--- config.mk ---
export PLATFORM = ihp-sg13g2
export DESIGN_NAME = seg_scan_ctrl_flat
export DESIGN_NICKNAME = d
export VERILOG_FILES = /design/src/rtl/seg_scan_ctrl_if.sv /design/src/rtl/seg_scan_ctrl.sv /design/src/flat_wrapper.sv
export SDC_FILE = /design/constraint.sdc
export NUM_CORES = 1
export LEC_CHECK = 0
export CORE_AREA = 18 18 189 192
export CTS_CLUSTER_SIZE = 5
export DETAILED_ROUTE_END_ITERATION = 10
export DIE_AREA = 0 0 207 210
export DONT_BUFFER_PORTS = 1
export PLACE_DENSITY = 0.5
export RECOVER_POWER = 25
export SLEW_MARGIN = 30
export SYNTH_ARGS = -nofsm -noshare
export SYNTH_HDL_FRONTEND = slang
export SYNTH_SLANG_ARGS = --single-unit
export TNS_END_PERCENT = 30
--- constraint.sdc ---
create_clock -name clk -period 1.6 [get_ports clk]
set_input_delay 0.24 -clock clk [delete_from_list [all_inputs] [get_ports clk]]
set_output_delay 0.24 -clock clk [all_outputs]
set_load 0.01 [all_outputs]
--- src/rtl/seg_scan_ctrl_if.sv ---
// Datapath-to-scan-controller bundle: hex value/dp/load in, display pins and frame pulse out.
interface seg_scan_ctrl_if;
    logic [15:0] value;
    logic [3:0]  dp;
    logic        load;
    logic [3:0]  an;
    logic [6:0]  seg;
    logic        dp_n;
    logic        frame_done;

    modport master (
        output value, dp, load,
        input  an, seg, dp_n, frame_done
    );

    modport slave (
        input  value, dp, load,
        output an, seg, dp_n, frame_done
    );
endinterface

--- src/rtl/seg_scan_ctrl.sv ---
// 4-digit common-anode seven-segment scan controller with blank gaps and frame-aligned commit.
// Optional leading-zero blanking is enabled by defining SEG_SCAN_LZB_EN.
module seg_scan_ctrl #(
    parameter int unsigned DIV_BITS   = 16,
    parameter int unsigned GAP_CYCLES = 4
) (
    input  logic           clk,
    input  logic           reset,
    seg_scan_ctrl_if.slave disp_if
);

    typedef enum logic [0:0] {StGap, StShow} state_e;

    localparam logic [7:0] GapLast = 8'(GAP_CYCLES - 1);

    state_e                state_q, state_d;
    logic [1:0]            idx_q, idx_d;
    logic [DIV_BITS-1:0]   presc_q, presc_d;
    logic [7:0]            gap_q, gap_d;
    logic [15:0]           disp_val_q, disp_val_d;
    logic [3:0]            disp_dp_q, disp_dp_d;
    logic [15:0]           pend_val_q, pend_val_d;
    logic [3:0]            pend_dp_q, pend_dp_d;
    logic                  pend_valid_q, pend_valid_d;
    logic [3:0]            an_q, an_d;
    logic [6:0]            seg_q, seg_d;
    logic                  dp_n_q, dp_n_d;
    logic                  frame_done_q, frame_done_d;
    logic                  commit;
`ifdef SEG_SCAN_LZB_EN
    logic                  lz_blank;
`endif

    function automatic logic [6:0] hex7(input logic [3:0] n);
        logic [6:0] s;
        case (n)
            4'h0:    s = 7'b1000000;
            4'h1:    s = 7'b1111001;
            4'h2:    s = 7'b0100100;
            4'h3:    s = 7'b0110000;
            4'h4:    s = 7'b0011001;
            4'h5:    s = 7'b0010010;
            4'h6:    s = 7'b0000010;
            4'h7:    s = 7'b1111000;
            4'h8:    s = 7'b0000000;
            4'h9:    s = 7'b0010000;
            4'hA:    s = 7'b0001000;
            4'hB:    s = 7'b0000011;
            4'hC:    s = 7'b1000110;
            4'hD:    s = 7'b0100001;
            4'hE:    s = 7'b0000110;
            default: s = 7'b0001110;
        endcase
        return s;
    endfunction

    always_comb begin
        state_d      = state_q;
        idx_d        = idx_q;
        presc_d      = presc_q;
        gap_d        = gap_q;
        disp_val_d   = disp_val_q;
        disp_dp_d    = disp_dp_q;
        pend_val_d   = pend_val_q;
        pend_dp_d    = pend_dp_q;
        pend_valid_d = pend_valid_q;
        frame_done_d = 1'b0;
        commit       = 1'b0;

        case (state_q)
            StGap: begin
                if (gap_q == GapLast) begin
                    state_d = StShow;
                    gap_d   = 8'd0;
                    presc_d = '0;
                end else begin
                    gap_d = gap_q + 8'd1;
                end
            end
            StShow: begin
                if (presc_q == '1) begin
                    state_d = StGap;
                    idx_d   = idx_q + 2'd1;
                    commit  = (idx_q == 2'd3);
                end else begin
                    presc_d = presc_q + DIV_BITS'(1);
                end
            end
            default: state_d = StGap;
        endcase

        if (disp_if.load) begin
            pend_val_d   = disp_if.value;
            pend_dp_d    = disp_if.dp;
            pend_valid_d = 1'b1;
        end

        // A load coinciding with the commit edge bypasses the pending buffer.
        if (commit) begin
            frame_done_d = 1'b1;
            if (disp_if.load) begin
                disp_val_d   = disp_if.value;
                disp_dp_d    = disp_if.dp;
                pend_valid_d = 1'b0;
            end else if (pend_valid_q) begin
                disp_val_d   = pend_val_q;
                disp_dp_d    = pend_dp_q;
                pend_valid_d = 1'b0;
            end
        end

`ifdef SEG_SCAN_LZB_EN
        lz_blank = ((idx_d == 2'd1) && (disp_val_d[15:4]  == 12'd0)) ||
                   ((idx_d == 2'd2) && (disp_val_d[15:8]  == 8'd0))  ||
                   ((idx_d == 2'd3) && (disp_val_d[15:12] == 4'd0));
`endif

        // Outputs are decoded from next state so they switch with the transition.
        an_d   = 4'b1111;
        seg_d  = 7'b1111111;
        dp_n_d = 1'b1;
        if (state_d == StShow) begin
            an_d        = 4'b1111;
            an_d[idx_d] = 1'b0;
            seg_d       = hex7(disp_val_d[{idx_d, 2'b00} +: 4]);
            dp_n_d      = ~disp_dp_d[idx_d];
`ifdef SEG_SCAN_LZB_EN
            if (lz_blank) begin
                an_d   = 4'b1111;
                dp_n_d = 1'b1;
            end
`endif
        end
    end

    always_ff @(posedge clk or negedge reset) begin
        if (!reset) begin
            state_q      <= StGap;
            idx_q        <= 2'd0;
            presc_q      <= '0;
            gap_q        <= 8'd0;
            disp_val_q   <= 16'd0;
            disp_dp_q    <= 4'd0;
            pend_val_q   <= 16'd0;
            pend_dp_q    <= 4'd0;
            pend_valid_q <= 1'b0;
            an_q         <= 4'b1111;
            seg_q        <= 7'b1111111;
            dp_n_q       <= 1'b1;
            frame_done_q <= 1'b0;
        end else begin
            state_q      <= state_d;
            idx_q        <= idx_d;
            presc_q      <= presc_d;
            gap_q        <= gap_d;
            disp_val_q   <= disp_val_d;
            disp_dp_q    <= disp_dp_d;
            pend_val_q   <= pend_val_d;
            pend_dp_q    <= pend_dp_d;
            pend_valid_q <= pend_valid_d;
            an_q         <= an_d;
            seg_q        <= seg_d;
            dp_n_q       <= dp_n_d;
            frame_done_q <= frame_done_d;
        end
    end

    assign disp_if.an         = an_q;
    assign disp_if.seg        = seg_q;
    assign disp_if.dp_n       = dp_n_q;
    assign disp_if.frame_done = frame_done_q;

endmodule

--- src/flat_wrapper.sv ---
// flat-port wrapper written by rule: the top's interface ports become plain ports
module seg_scan_ctrl_flat 
#(
    parameter int unsigned DIV_BITS   = 16,
    parameter int unsigned GAP_CYCLES = 4
)
  (clk, reset, disp_if_value, disp_if_dp, disp_if_load, disp_if_an, disp_if_seg, disp_if_dp_n, disp_if_frame_done);
  seg_scan_ctrl_if disp_if_i ();
  input  logic clk;
  input  logic reset;
  input wire logic [$bits(disp_if_i.value)-1:0] disp_if_value;
  input wire logic [$bits(disp_if_i.dp)-1:0] disp_if_dp;
  input wire logic [$bits(disp_if_i.load)-1:0] disp_if_load;
  output wire logic [$bits(disp_if_i.an)-1:0] disp_if_an;
  output wire logic [$bits(disp_if_i.seg)-1:0] disp_if_seg;
  output wire logic [$bits(disp_if_i.dp_n)-1:0] disp_if_dp_n;
  output wire logic [$bits(disp_if_i.frame_done)-1:0] disp_if_frame_done;
  assign disp_if_i.value = disp_if_value;
  assign disp_if_i.dp = disp_if_dp;
  assign disp_if_i.load = disp_if_load;
  assign disp_if_an = disp_if_i.an;
  assign disp_if_seg = disp_if_i.seg;
  assign disp_if_dp_n = disp_if_i.dp_n;
  assign disp_if_frame_done = disp_if_i.frame_done;
  seg_scan_ctrl #(.DIV_BITS(DIV_BITS), .GAP_CYCLES(GAP_CYCLES)) u_core (.clk(clk), .reset(reset), .disp_if(disp_if_i));
endmodule
==> impl_summary.md, run 1 <==
Timing
The worst hold margin is 58.0 ps. The max-fanout violation count is 1. Between clock sinks in the finished design, the worst skew comes to 6.56 ps. The final cycle utilization of the critical path is 1.08. The total of endpoints with negative setup slack in the final report is 7. Based on the critical path, the design can be clocked at up to 580 MHz.

The worst pin sits at a relative slew slack of 0.921. For the pin with the worst max-slew slack, the measured transition is 197 ps. The final setup slack of the worst path is -124 ps. The number of max-slew violations in the final report was 0.

Setup repair after global routing could not meet its margin everywhere. The total count of hold-check failures in the final report is 0. The routed design could run at a clock period as short as 1720 ps.

Clock network
The latest clock arrival within the worst-skew pair is 300 ps. The number of sinks driven by the clock tree is 81. The hold buffer count at CTS is 0. In this run, CTS created clock tree buffers numbering 17. TritonCTS built the clock tree. The H-tree depth reported by CTS is 4. The root buffer cell is sg13g2_buf_8.

No sink is reached through more buffers than the 2 on the longest clock path. The clock transition at the registers of the reported paths is 30 ps.

Die
In this run the horizontal extent of the chip is 207 um. The floorplan step defined a die boundary enclosing 0.0435 mm2. In this run the standard cell core region covers 0.0290 mm2. In this run the vertical extent of the chip is 210 um.

The tapcell count is 0. The I/O pin total is 36. The starting density of the core is 0.248. The floorplan has 45 rows.

Critical path
Data arrives at the worst endpoint at 1890 ps. The worst setup path is captured at a flip-flop. The peak fanout along the critical path is 4. At the worst endpoint, the required time is 1770 ps.

STA classifies the critical path startpoint as a flip-flop. The critical path in this run is classified as flip-flop to flip-flop.

Status
The checks that failed: max-fanout violations, negative setup slack. The flow ran to the end, but the final reports show violations.

Placement
Detailed placement ended at an HPWL of 9250 um. The count of buffers added on input and output ports is 0. The last weighted congestion value of the routability-driven placer is 0.475.

Logic synthesis
The total of flip-flops plus latches after synthesis is 81. For this run, the number of Yosys warnings is 1. The proportion of synthesized chip area in sequential cells is 0.552.

Yosys attributes the largest share of cell area to sg13g2_dfrbpq_1, sg13g2_mux2_1, sg13g2_o21ai_1. The dominant synthesized flop cell is sg13g2_dfrbpq_1. Of the post-synthesis cell area, the dominant cell type holds 0.552. The cell area that synthesis handed to floorplanning was 0.00719 mm2. The synthesized netlist net count is 403. Dividing the synthesized area by the synthesized cell count gives 18.9 um2. sg13g2_dfrbpq_1 takes more of the synthesized area than any other cell.

Counting distinct cell types in the post-synthesis netlist gives 32. The post-synthesis instance total is 380.

Pwr
The part of the total power dissipated in the clock network is 0.444. The leakage power is 1320 nW. The portion of total power attributed to sequential cells is 0.546. The internal power of the cells totals 4.29 mW.

The switching share of power is 0.145. Dividing total power by cell area gives a power density of 579 mW/mm2. The part of the power in combinational logic is 0.010. The switching component of the power is 0.730 mW. The peak ir drop on the vdd network is 5.73 mV.

Detailed routing
The detail route stage leaves a number of antenna-violating nets equal to 0. The routed wire length is 12900 um. The number of violations reported at the end of detailed-routing iteration 0 is 121. The total DRC errors in the routed layout is 0.

The detailed-route via count is 2965. Using the TritonRoute via totals, the vias-per-cell ratio works out to 6.27. Dividing the detail-routed wire length by the instance count gives 27.3 um. The number of search-and-repair iterations in the first detailed-routing pass is 4.

Global routing
Across every metal layer, demand over resource in global routing totals 0.0415. The via count of the first global-routing pass is 3176. The initial antenna violation count is 0.

The overflow left after global routing is 0. The pin count of the biggest net entering global routing is 82. The wire length of the first global-routing pass is 20600 um.

Final layout
Relative to the synthesized area, the layout overhead comes to 20.6%. The layout cell share with drive strength beyond 1 is 0.116. Measured on the finished design, the core utilization comes to 0.299.

For this run, the post-layout net count is 483. The antenna diode count is 0. The layout has 1922 filler cells.

Hold path
The worst hold path belongs to the class input port to async pin.

Job
Across the run, the number of max-cap violations was 0.
-- area by class of cell --
class / instances / area [um2] / share of cell area
flip-flops and latches: 81 / 3970 / 0.459
clock inverters: 15 / 81.6 / 0.00942
clock buffers: 17 / 749 / 0.0865
inverters: 25 / 138 / 0.0159
multi-input cells: 253 / 2940 / 0.339
repair buffers: 82 / 782 / 0.0903
-- path summary, 6_finish.rpt --
path / cells past startpoint / end / slack [ps] / start
worst max-delay path: 11 / u_core.disp_if.seg[3]$_DFF_PN1_ / -120 / u_core.presc_q[0]$_DFFE_PN0P_
worst min-delay path: 0 / u_core.pend_val_q[14]$_DFFE_PN0P_ / 60 / reset
worst max register to register: 11 / u_core.disp_if.seg[3]$_DFF_PN1_ / -120 / u_core.presc_q[0]$_DFFE_PN0P_
max in group asynchronous: 0 / u_core.disp_val_q[2]$_DFF_PN0_ / 1490 / reset
min in group clk: 1 / u_core.pend_dp_q[1]$_DFFE_PN0P_ / 80 / disp_if_dp[1]
worst min register to register: 1 / u_core.gap_q[0]$_DFFE_PN0N_ / 270 / u_core.gap_q[0]$_DFFE_PN0N_
-- per-stage QoR --
step	setup slack [ps]	area [um2]	instances	TNS (ps)	power, mW
2_1_floorplan	-41.8	7220	380	-100	2.80
3_5_place_dp	-223	7620	432	-2080	2.81
5_1_grt	-234	8660	473	-1510	5.15
4_1_cts	-131	8610	473	-651	5.06
6_report	-124	8660	473	-584	5.02
3_3_place_gp	-172	7620	432	-1480	2.81
-- Yosys cell counts, types with 8 or more instances --
cell type,n
sg13g2_and2_1,11
sg13g2_nand3_1,10
sg13g2_nor2_1,28
sg13g2_a221oi_1,9
sg13g2_buf_1,13
sg13g2_o21ai_1,37
sg13g2_nand2_1,24
sg13g2_xnor2_1,8
sg13g2_dfrbpq_1,81
sg13g2_inv_1,25
sg13g2_a21oi_1,15
sg13g2_mux2_1,48
sg13g2_nor3_1,10
-- sequential cells by signal, summed over array words and instances (netlist names) --
signal / flops
u_core.disp_dp_q: 4
u_core.disp_if.an: 4
u_core.disp_if.dp_n: 1
u_core.disp_if.frame_done: 1
u_core.disp_if.seg: 7
u_core.disp_val_q: 16
u_core.gap_q: 8
u_core.idx_q: 2
u_core.pend_dp_q: 4
u_core.pend_val_q: 16
u_core.pend_valid_q: 1
u_core.presc_q: 16
u_core.state_q: 1
-- cells by family after synthesis --
kind of cell           share of synthesized area
AND/OR/NAND/NOR                            0.153
flip-flops                                 0.552
AO/OA/AOI/OAI                              0.101
multiplexers                               0.126
buffers and inverters                     0.0429
XOR/XNOR                                  0.0242
-- layer usage --
layer,GRT usage,wire [um],vias up
Metal5,0,0,-
Metal1,-,-,1571
Metal4,0,270,0
Metal2,0.0949,6470,1329
Metal3,0.0727,6190,65
-- power groups by stage --
stage | clock, mW | combinational (mW) | sequential [mW]
floorplan | 0 | 0.0436 | 2.76
global placement | 0 | 0.0482 | 2.76
detailed placement | 0 | 0.0483 | 2.76
CTS | 2.27 | 0.0492 | 2.74
global route | 2.36 | 0.0532 | 2.74
finish | 2.23 | 0.0479 | 2.74
-- worst max-delay path, stage by stage, from the launching register on --
cell             delay, ps
sg13g2_dfrbpq_2        180
sg13g2_and4_2          190
sg13g2_buf_1            80
sg13g2_and3_2          140
sg13g2_nand3_1          90
sg13g2_buf_4           110
sg13g2_mux2_1          120
sg13g2_mux4_1          270
sg13g2_buf_2           120
sg13g2_nand2b_1        100
sg13g2_o21ai_1         110
sg13g2_a221oi_1        100
-- repair_timing --
item                       CTS  global route
pin swaps                   12            12
cloned                       0             0
setup endpoints to repair   28            29
resized for setup           12            11
setup buffers               10             0
-- layout by cell type, fill, tap and decap left out, types with 2 or more instances in the layout --
cell / instances
sg13g2_nand2b_1: 5
sg13g2_a21oi_1: 11
sg13g2_buf_8: 9
sg13g2_buf_2: 11
sg13g2_buf_16: 16
sg13g2_nor3_1: 10
sg13g2_buf_4: 5
sg13g2_and2_1: 11
sg13g2_a21oi_2: 5
sg13g2_buf_1: 58
sg13g2_a22oi_1: 3
sg13g2_o21ai_1: 37
sg13g2_or2_1: 2
sg13g2_and3_1: 4
sg13g2_inv_1: 39
sg13g2_xor2_1: 4
sg13g2_nor2_1: 27
sg13g2_and4_1: 2
sg13g2_nand3_1: 10
sg13g2_nand2_1: 23
sg13g2_dfrbpq_1: 78
sg13g2_mux2_1: 48
sg13g2_or3_1: 3
sg13g2_or4_1: 6
sg13g2_a21o_1: 6
sg13g2_a221oi_1: 9
sg13g2_xnor2_1: 8
sg13g2_nor2_2: 2
sg13g2_nor2b_1: 4
sg13g2_dfrbpq_2: 3
sg13g2_nor4_1: 2
sg13g2_nand4_1: 7
Note: power is estimated with default switching activity, not from simulation.
==> inputs of run 2 (changes only) <==
--- a/config.mk
+++ b/config.mk
@@ -10,6 +10,7 @@
 export DETAILED_ROUTE_END_ITERATION = 10
 export DIE_AREA = 0 0 207 210
 export DONT_BUFFER_PORTS = 1
+export MAX_ROUTING_LAYER = Metal4
 export PLACE_DENSITY = 0.5
 export RECOVER_POWER = 25
 export SLEW_MARGIN = 30
==> run 2 against run 1 <==
Against the previous run: the flow still finishes with violations (max-fanout violations, negative setup slack); clock-buffer cell count unchanged; sequential cell count unchanged; die area unchanged; register-to-register slack improved by 30 ps; cell area unchanged; critical path type unchanged; critical endpoint unchanged; largest power group unchanged; highest routed layer unchanged.
==> impl_summary.md, run 2 (same netlist as run 1, synthesis figures left out) <==
Detailed routing
The routed wire length was 12900 um (about the same). The detailed-route via count was 2950 (-0.51%). The total DRC errors in the routed layout is 0 (unchanged).

The number of violations reported at the end of detailed-routing iteration 0 is 149 (+23%). The via count normalized by instance count is 6.24 (-0.51%). The number of antenna-violating nets in the routed design is 0 (unchanged).

The number of search-and-repair iterations in the first detailed-routing pass is 4 (unchanged). The detailed-route wire length per cell is 27.3 um (about the same).

Global routing
The pin count of the biggest net entering global routing is 82 (unchanged). The via count of the first global-routing pass is 3202 (+0.82%). The total routing resource utilization after global routing is 0.0571 (+0.0157). The wire length of the first global-routing pass is 20600 um (about the same). The overflow left after global routing came to 0 (unchanged). The initial antenna violation count is 0 (unchanged).

Placement
The number of buffer cells added on primary ports is 0 (unchanged). The estimated wirelength of the detail-placed design is 9250 um (unchanged). The last weighted congestion value of the routability-driven placer is 0.585 (+23%). The worst setup slack after placement came to -223 ps (unchanged). The placed instance count is 432 (unchanged). The total placed instance area is 0.00762 mm2 (unchanged).

Critical path
The worst path required time was 1750 ps (-20 ps). The category of the worst setup path capture point is a flip-flop. The signal arrival time at the worst endpoint is 1850 ps (-40 ps).

The peak fanout along the critical path is 4 (unchanged). The number of cells traversed by the worst register-to-register path is 11 (unchanged). The critical path in this run is classified as flip-flop to flip-flop. STA classifies the critical path startpoint as a flip-flop.

Final layout
The net total in the final layout is 483 (unchanged). The number of non-filler instances in the completed layout is 473 (unchanged). The largest registers in the layout are u_core.disp_val_q: 16 flops, u_core.pend_val_q: 16 flops, u_core.presc_q: 16 flops.

The area added between synthesis and finish is 20.6% (unchanged). The antenna diode count was 0 (unchanged). The area of combinational cells with multiple inputs is 0.00294 mm2 (unchanged). The most common cell after layout, fill and taps aside is sg13g2_dfrbpq_1. The fill cell total of the finished layout is 1922 (unchanged).

The layout cell share with drive strength beyond 1 is 0.116 (unchanged). The top cell types in the final layout, fill and taps aside, are sg13g2_dfrbpq_1, sg13g2_buf_1, sg13g2_mux2_1. The design area is 0.00866 mm2 (unchanged).

The utilization after layout came to 0.299 (unchanged). The area taken by flip-flops and latches was 0.00397 mm2 (unchanged).

Clock network
The number of sinks driven by the clock tree is 81 (unchanged). The latest clock arrival within the worst-skew pair is 300 ps (about the same). The maximum count of clock buffers along a single path is 2 (unchanged). The H-tree depth reported by CTS is 4 (unchanged). The tree is rooted in a sg13g2_buf_8. The hold buffer count at CTS is 0 (unchanged). The total CTS buffers is 17 (unchanged).

TritonCTS built the clock tree. The clock transition at the registers of the reported paths is 30 ps (about the same).

Die
The starting density of the core is 0.248 (unchanged). The vertical die dimension came to 210 um (unchanged). The tapcell count is 0 (unchanged). The floorplan core area was 0.0290 mm2 (unchanged). The I/O pin total is 36 (unchanged). The full die area was 0.0435 mm2 (unchanged). The floorplan die width is 207 um (unchanged).

The cell row count is 45 (unchanged).

Timing
The largest clock skew in the final design is 4.53 ps (-2.03 ps). The total count of hold-check failures in the final report is 0 (unchanged). The final setup slack of the worst path is -94.9 ps (+29.3 ps). The final cycle utilization of the critical path was 1.06 (-0.0183).

The actual slew at the worst max-slew pin is 197 ps (-0.124 ps). The sum of negative setup slack is -485 ps (+99.3 ps). The number of max-slew violations in the final report came to 0 (unchanged). The timing-limited maximum frequency is 590 MHz (+1.7%). The minimum period implied by the final worst setup slack is 1690 ps (-29.3 ps). The max-fanout violation count was 1 (unchanged). The total of endpoints with negative setup slack in the final report was 7 (unchanged). The worst relative slew slack is 0.922 (about the same). Setup repair after global routing could not meet its margin everywhere.

Status
The flow ran to the end, but the final reports show violations. The checks that failed: max-fanout violations, negative setup slack.

Job
The max-cap violation count is 0 (unchanged).

Pwr
The power per cell area is 578 mW/mm2 (-0.13%). The leakage power is 1320 nW (unchanged). The peak ir drop on the vdd network is 5.72 mV (-0.30%).

Hold path
The type of the most critical hold path is input port to async pin.
[run 2: layout make-up]
type	instances	area share
flip-flops and latches	81	0.459
multi-input cells	253	0.339
repair buffers	82	0.0903
clock buffers	17	0.0865
inverters	25	0.0159
clock inverters	15	0.00942
[run 2: worst max-delay path, stage by stage, from the launching register on]
cell	delay (ps)
sg13g2_dfrbpq_2	180
sg13g2_and4_2	190
sg13g2_buf_1	80
sg13g2_and3_2	140
sg13g2_nand3_1	90
sg13g2_buf_4	100
sg13g2_mux2_1	130
sg13g2_mux4_1	230
sg13g2_buf_2	130
sg13g2_nand2_2	60
sg13g2_nor2b_1	80
sg13g2_a221oi_1	150
[run 2: path summary, 6_finish.rpt]
path                                                     from                          endpoint  slack, ps
worst min register to register    u_core.gap_q[0]$_DFFE_PN0N_       u_core.gap_q[0]$_DFFE_PN0N_        270
worst min-delay path                                    reset  u_core.pend_val_q[9]$_DFFE_PN0P_         60
min in group clk                                disp_if_dp[1]   u_core.pend_dp_q[1]$_DFFE_PN0P_         80
worst max-delay path            u_core.presc_q[0]$_DFFE_PN0P_   u_core.disp_if.seg[3]$_DFF_PN1_        -90
max in group asynchronous                               reset   u_core.disp_if.seg[5]$_DFF_PN1_       1480
worst max register to register  u_core.presc_q[0]$_DFFE_PN0P_   u_core.disp_if.seg[3]$_DFF_PN1_        -90
[run 2: where the power goes]
| group | switching, mW | total, mW | internal [mW] |
|---|---|---|---|
| logic | 0.0177 | 0.0477 | 0.0300 |
| clock network | 0.698 | 2.22 | 1.52 |
| registers | 0.00767 | 2.74 | 2.73 |
| total | 0.724 | 5.01 | 4.29 |
[run 2: layer usage]
layer   wire [um]  vias up  share of wire  GRT usage
Metal5          0        -              0          -
Metal4        216        0          0.017          0
Metal3       6130       48           0.47     0.0722
Metal2       6590     1334           0.51     0.0954
Metal1          -     1568              -          -
[run 2: metrics by stage]
stage               power (mW)  hold WS, ps
global route              5.15         64.5
detailed placement        2.81          266
finish                    5.01         57.7
global placement          2.81          263
floorplan                 2.80          249
CTS                       5.06         71.2
[run 2: repair_timing]
action,CTS,global route
setup buffers,10,0
setup endpoints to repair,28,29
resized for setup,12,11
pin swaps,12,12
==> inputs of run 3 (changes only) <==
==> constraint.sdc (replaced) <==
create_clock -name clk -period 1.6 [get_ports clk]
set_input_delay 0.16 -clock clk [delete_from_list [all_inputs] [get_ports clk]]
set_output_delay 0.16 -clock clk [all_outputs]
set_load 0.01 [all_outputs]
==> run 3 against run 2 <==
Against the previous run: the run ends with negative hold slack, max-fanout violations, negative setup slack unresolved; worst hold slack got worse by 81 ps; worst setup slack got worse by 1.1 ps; sequential share of layout area decreased by 0.43 points; cell area increased by 0.94%; sequential cell count unchanged; utilization increased by 0.28 points; clock skew increased by 2.8 ps.
==> impl_summary.md, run 3 (same netlist as run 1, synthesis figures left out) <==
Status
The run finished, with violations left. The checks that failed: negative hold slack, max-fanout violations, negative setup slack.

Timing
The total of endpoints with negative setup slack in the final report is 7 (unchanged). The actual slew at the worst max-slew pin is 199 ps (+2.31 ps). The worst hold margin was -23.5 ps (-81.3 ps).

The sum of negative setup slack is -468 ps (+17.3 ps). The minimum period implied by the final worst setup slack is 1700 ps (+1.09 ps). The number of max-slew violations in the final report is 0 (unchanged). Setup repair after global routing could not meet its margin everywhere.

The timing-limited maximum frequency is 590 MHz (about the same). The total count of hold-check failures in the final report came to 27 (+27). The largest clock skew in the final design came to 7.35 ps (+2.82 ps). The final setup slack of the worst path is -96.0 ps (-1.09 ps). The final cycle utilization of the critical path came to 1.06 (about the same). The worst relative slew slack is 0.921 (-0.000922). The max-fanout violation count is 1 (unchanged).

Global routing
The pin count of the biggest net entering global routing is 82 (unchanged). The overflow left after global routing is 0 (unchanged). The initial antenna violation count is 0 (unchanged).

The wire length of the first global-routing pass is 20600 um (about the same). The total routing resource utilization after global routing is 0.0571 (-0.0000615). The via count of the first global-routing pass is 3211 (+0.28%).

Detailed routing
The number of search-and-repair iterations in the first detailed-routing pass came to 4 (unchanged). The total DRC errors in the routed layout was 0 (unchanged). The detailed-route via count is 2986 (+1.2%). The detailed-route wire length per cell is 27.1 um (-0.99%). The number of antenna-violating nets in the routed design is 0 (unchanged). The routed wire length is 12900 um (about the same). The via count normalized by instance count is 6.25 (+0.16%).

The number of violations reported at the end of detailed-routing iteration 0 came to 153 (+2.7%).

Die
The starting density of the core is 0.248 (unchanged). The tapcell count is 0 (unchanged). The full die area is 0.0435 mm2 (unchanged). The vertical die dimension is 210 um (unchanged). The cell row count is 45 (unchanged).

The floorplan die width came to 207 um (unchanged). The I/O pin total is 36 (unchanged). The floorplan core area is 0.0290 mm2 (unchanged).

Placement
The estimated wirelength of the detail-placed design was 9250 um (unchanged). The number of buffer cells added on primary ports was 0 (unchanged). The worst setup slack after placement is -223 ps (unchanged). The placed instance count is 432 (unchanged). The last weighted congestion value of the routability-driven placer was 0.585 (unchanged).

The total placed instance area came to 0.00762 mm2 (unchanged).

Critical path
The signal on the critical path passes through and4_2, buf_1, and3_2, nand3_1, buf_4, mux2_1, mux4_1, buf_2, nand2b_1, o21ai_1, a221oi_1. The worst path required time was 1770 ps (+20 ps). Among all stages on the critical path, the largest delay is contributed by sg13g2_mux4_1. The maximum single-stage delay on the critical path is 260 ps (+30 ps).

The peak fanout along the critical path is 4 (unchanged). The signal arrival time at the worst endpoint is 1860 ps (about the same). The destination of the critical timing path is u_core.disp_if.seg[3]$_DFF_PN1_.

The worst setup path is of the flip-flop to flip-flop kind. The startpoint identified for the worst register-to-register timing path is u_core.presc_q[0]$_DFFE_PN0P_. The number of cells traversed by the worst register-to-register path is 11 (unchanged). The worst reg2reg path endpoint is u_core.disp_if.seg[3]$_DFF_PN1_. The internal reg-to-reg setup slack is -100 ps (about the same). The worst setup path is captured at a flip-flop. Tracing the worst setup path back leads to its startpoint at u_core.presc_q[0]$_DFFE_PN0P_.

STA classifies the critical path startpoint as a flip-flop.

Pwr
The power consumption was 5.02 mW (+0.17%). The part of the power in combinational logic is 0.011 (about the same). The switching component of the power was 0.725 mW (+0.21%). The switching share of power is 0.145 (about the same). The power per cell area came to 574 mW/mm2 (-0.77%).

The cell internal power dissipation is 4.29 mW (+0.16%). The part of the total power dissipated in the clock network was 0.443 (about the same). The leakage power is 1320 nW (-0.30%).

The portion of total power attributed to sequential cells is 0.546 (about the same). The peak ir drop on the vdd network is 5.73 mV (+0.28%).

Final layout
Leaving out fill and tap cells, the most frequent cell in the layout is sg13g2_dfrbpq_1. The net total in the final layout came to 488 (+1.0%). The number of non-filler instances in the completed layout was 478 (+1.1%). In the layout the commonest cells are sg13g2_dfrbpq_1, sg13g2_buf_1, sg13g2_mux2_1. The area added between synthesis and finish is 21.7%. The antenna diode count is 0 (unchanged).

The fill cell total of the finished layout is 1917 (-0.26%). The layout cell share with drive strength beyond 1 was 0.115 (-0.00122). The design area is 0.00875 mm2 (+0.94%).

The largest registers in the layout are u_core.disp_val_q: 16 flops, u_core.pend_val_q: 16 flops, u_core.presc_q: 16 flops. The utilization after layout is 0.302 (+0.00282).

Clock network
The root buffer cell is sg13g2_buf_8. The number of sinks driven by the clock tree is 81 (unchanged). The total CTS buffers was 17 (unchanged). The H-tree depth reported by CTS is 4 (unchanged). The maximum count of clock buffers along a single path is 2 (unchanged).

The latest clock arrival within the worst-skew pair is 300 ps (about the same). TritonCTS built the clock tree. The clock transition at the registers of the reported paths is 30 ps (about the same).

Job
The max-cap violation count is 0 (unchanged).

Hold path
The tightest min-delay check is of the input port to async pin type.
run 3: final cells by class:
class                      instances  area (um2)  area share
multi-input combinational        253        2940       0.336
sequential                        81        3970       0.454
clock inverter                    15        81.6     0.00934
inverter                          25         138      0.0158
clock buffer                      17         749      0.0857
timing repair buffer              87         864      0.0988
run 3: repair_timing:
item | CTS | global route
hold endpoints to repair | 2 | 3
pin swaps | 12 | 12
hold buffers | 2 | 3
setup buffers | 10 | 0
gates resized for setup | 12 | 11
endpoints found under the setup margin | 28 | 29
run 3: critical path: cells and delay by family (launching register included):
| family | cells | cell delay, ps |
|---|---|---|
| multiplexers | 2 | 380 |
| flip-flops | 1 | 180 |
| buffers and inverters | 3 | 300 |
| AO/OA/AOI/OAI | 2 | 190 |
| AND/OR/NAND/NOR | 4 | 520 |
run 3: power by group through the flow:
stage                     Clock [mW]  Sequential, mW  Combinational, mW
after global routing            2.36            2.74             0.0615
after global placement             0            2.76             0.0482
after floorplan                    0            2.76             0.0436
after CTS                       2.27            2.74             0.0522
final                           2.22            2.74             0.0553
after detailed placement           0            2.76             0.0483
run 3: worst min path at each step:
stage	from	endpoint
after global routing	disp_if_value[11]	u_core.pend_val_q[11]$_DFFE_PN0P_
after floorplan	u_core.gap_q[0]$_DFFE_PN0N_	u_core.gap_q[0]$_DFFE_PN0N_
after CTS	disp_if_value[8]	u_core.pend_val_q[8]$_DFFE_PN0P_
final	reset	u_core.pend_val_q[9]$_DFFE_PN0P_
after global placement	u_core.gap_q[0]$_DFFE_PN0N_	u_core.gap_q[0]$_DFFE_PN0N_
after detailed placement	u_core.gap_q[0]$_DFFE_PN0N_	u_core.gap_q[0]$_DFFE_PN0N_
run 3: layer usage:
layer,vias up,global-route usage,routed length [um]
Metal3,61,0.0721,6150
Metal2,1348,0.0954,6430
Metal4,0,0,365
Metal1,1577,-,-
Metal5,-,-,0
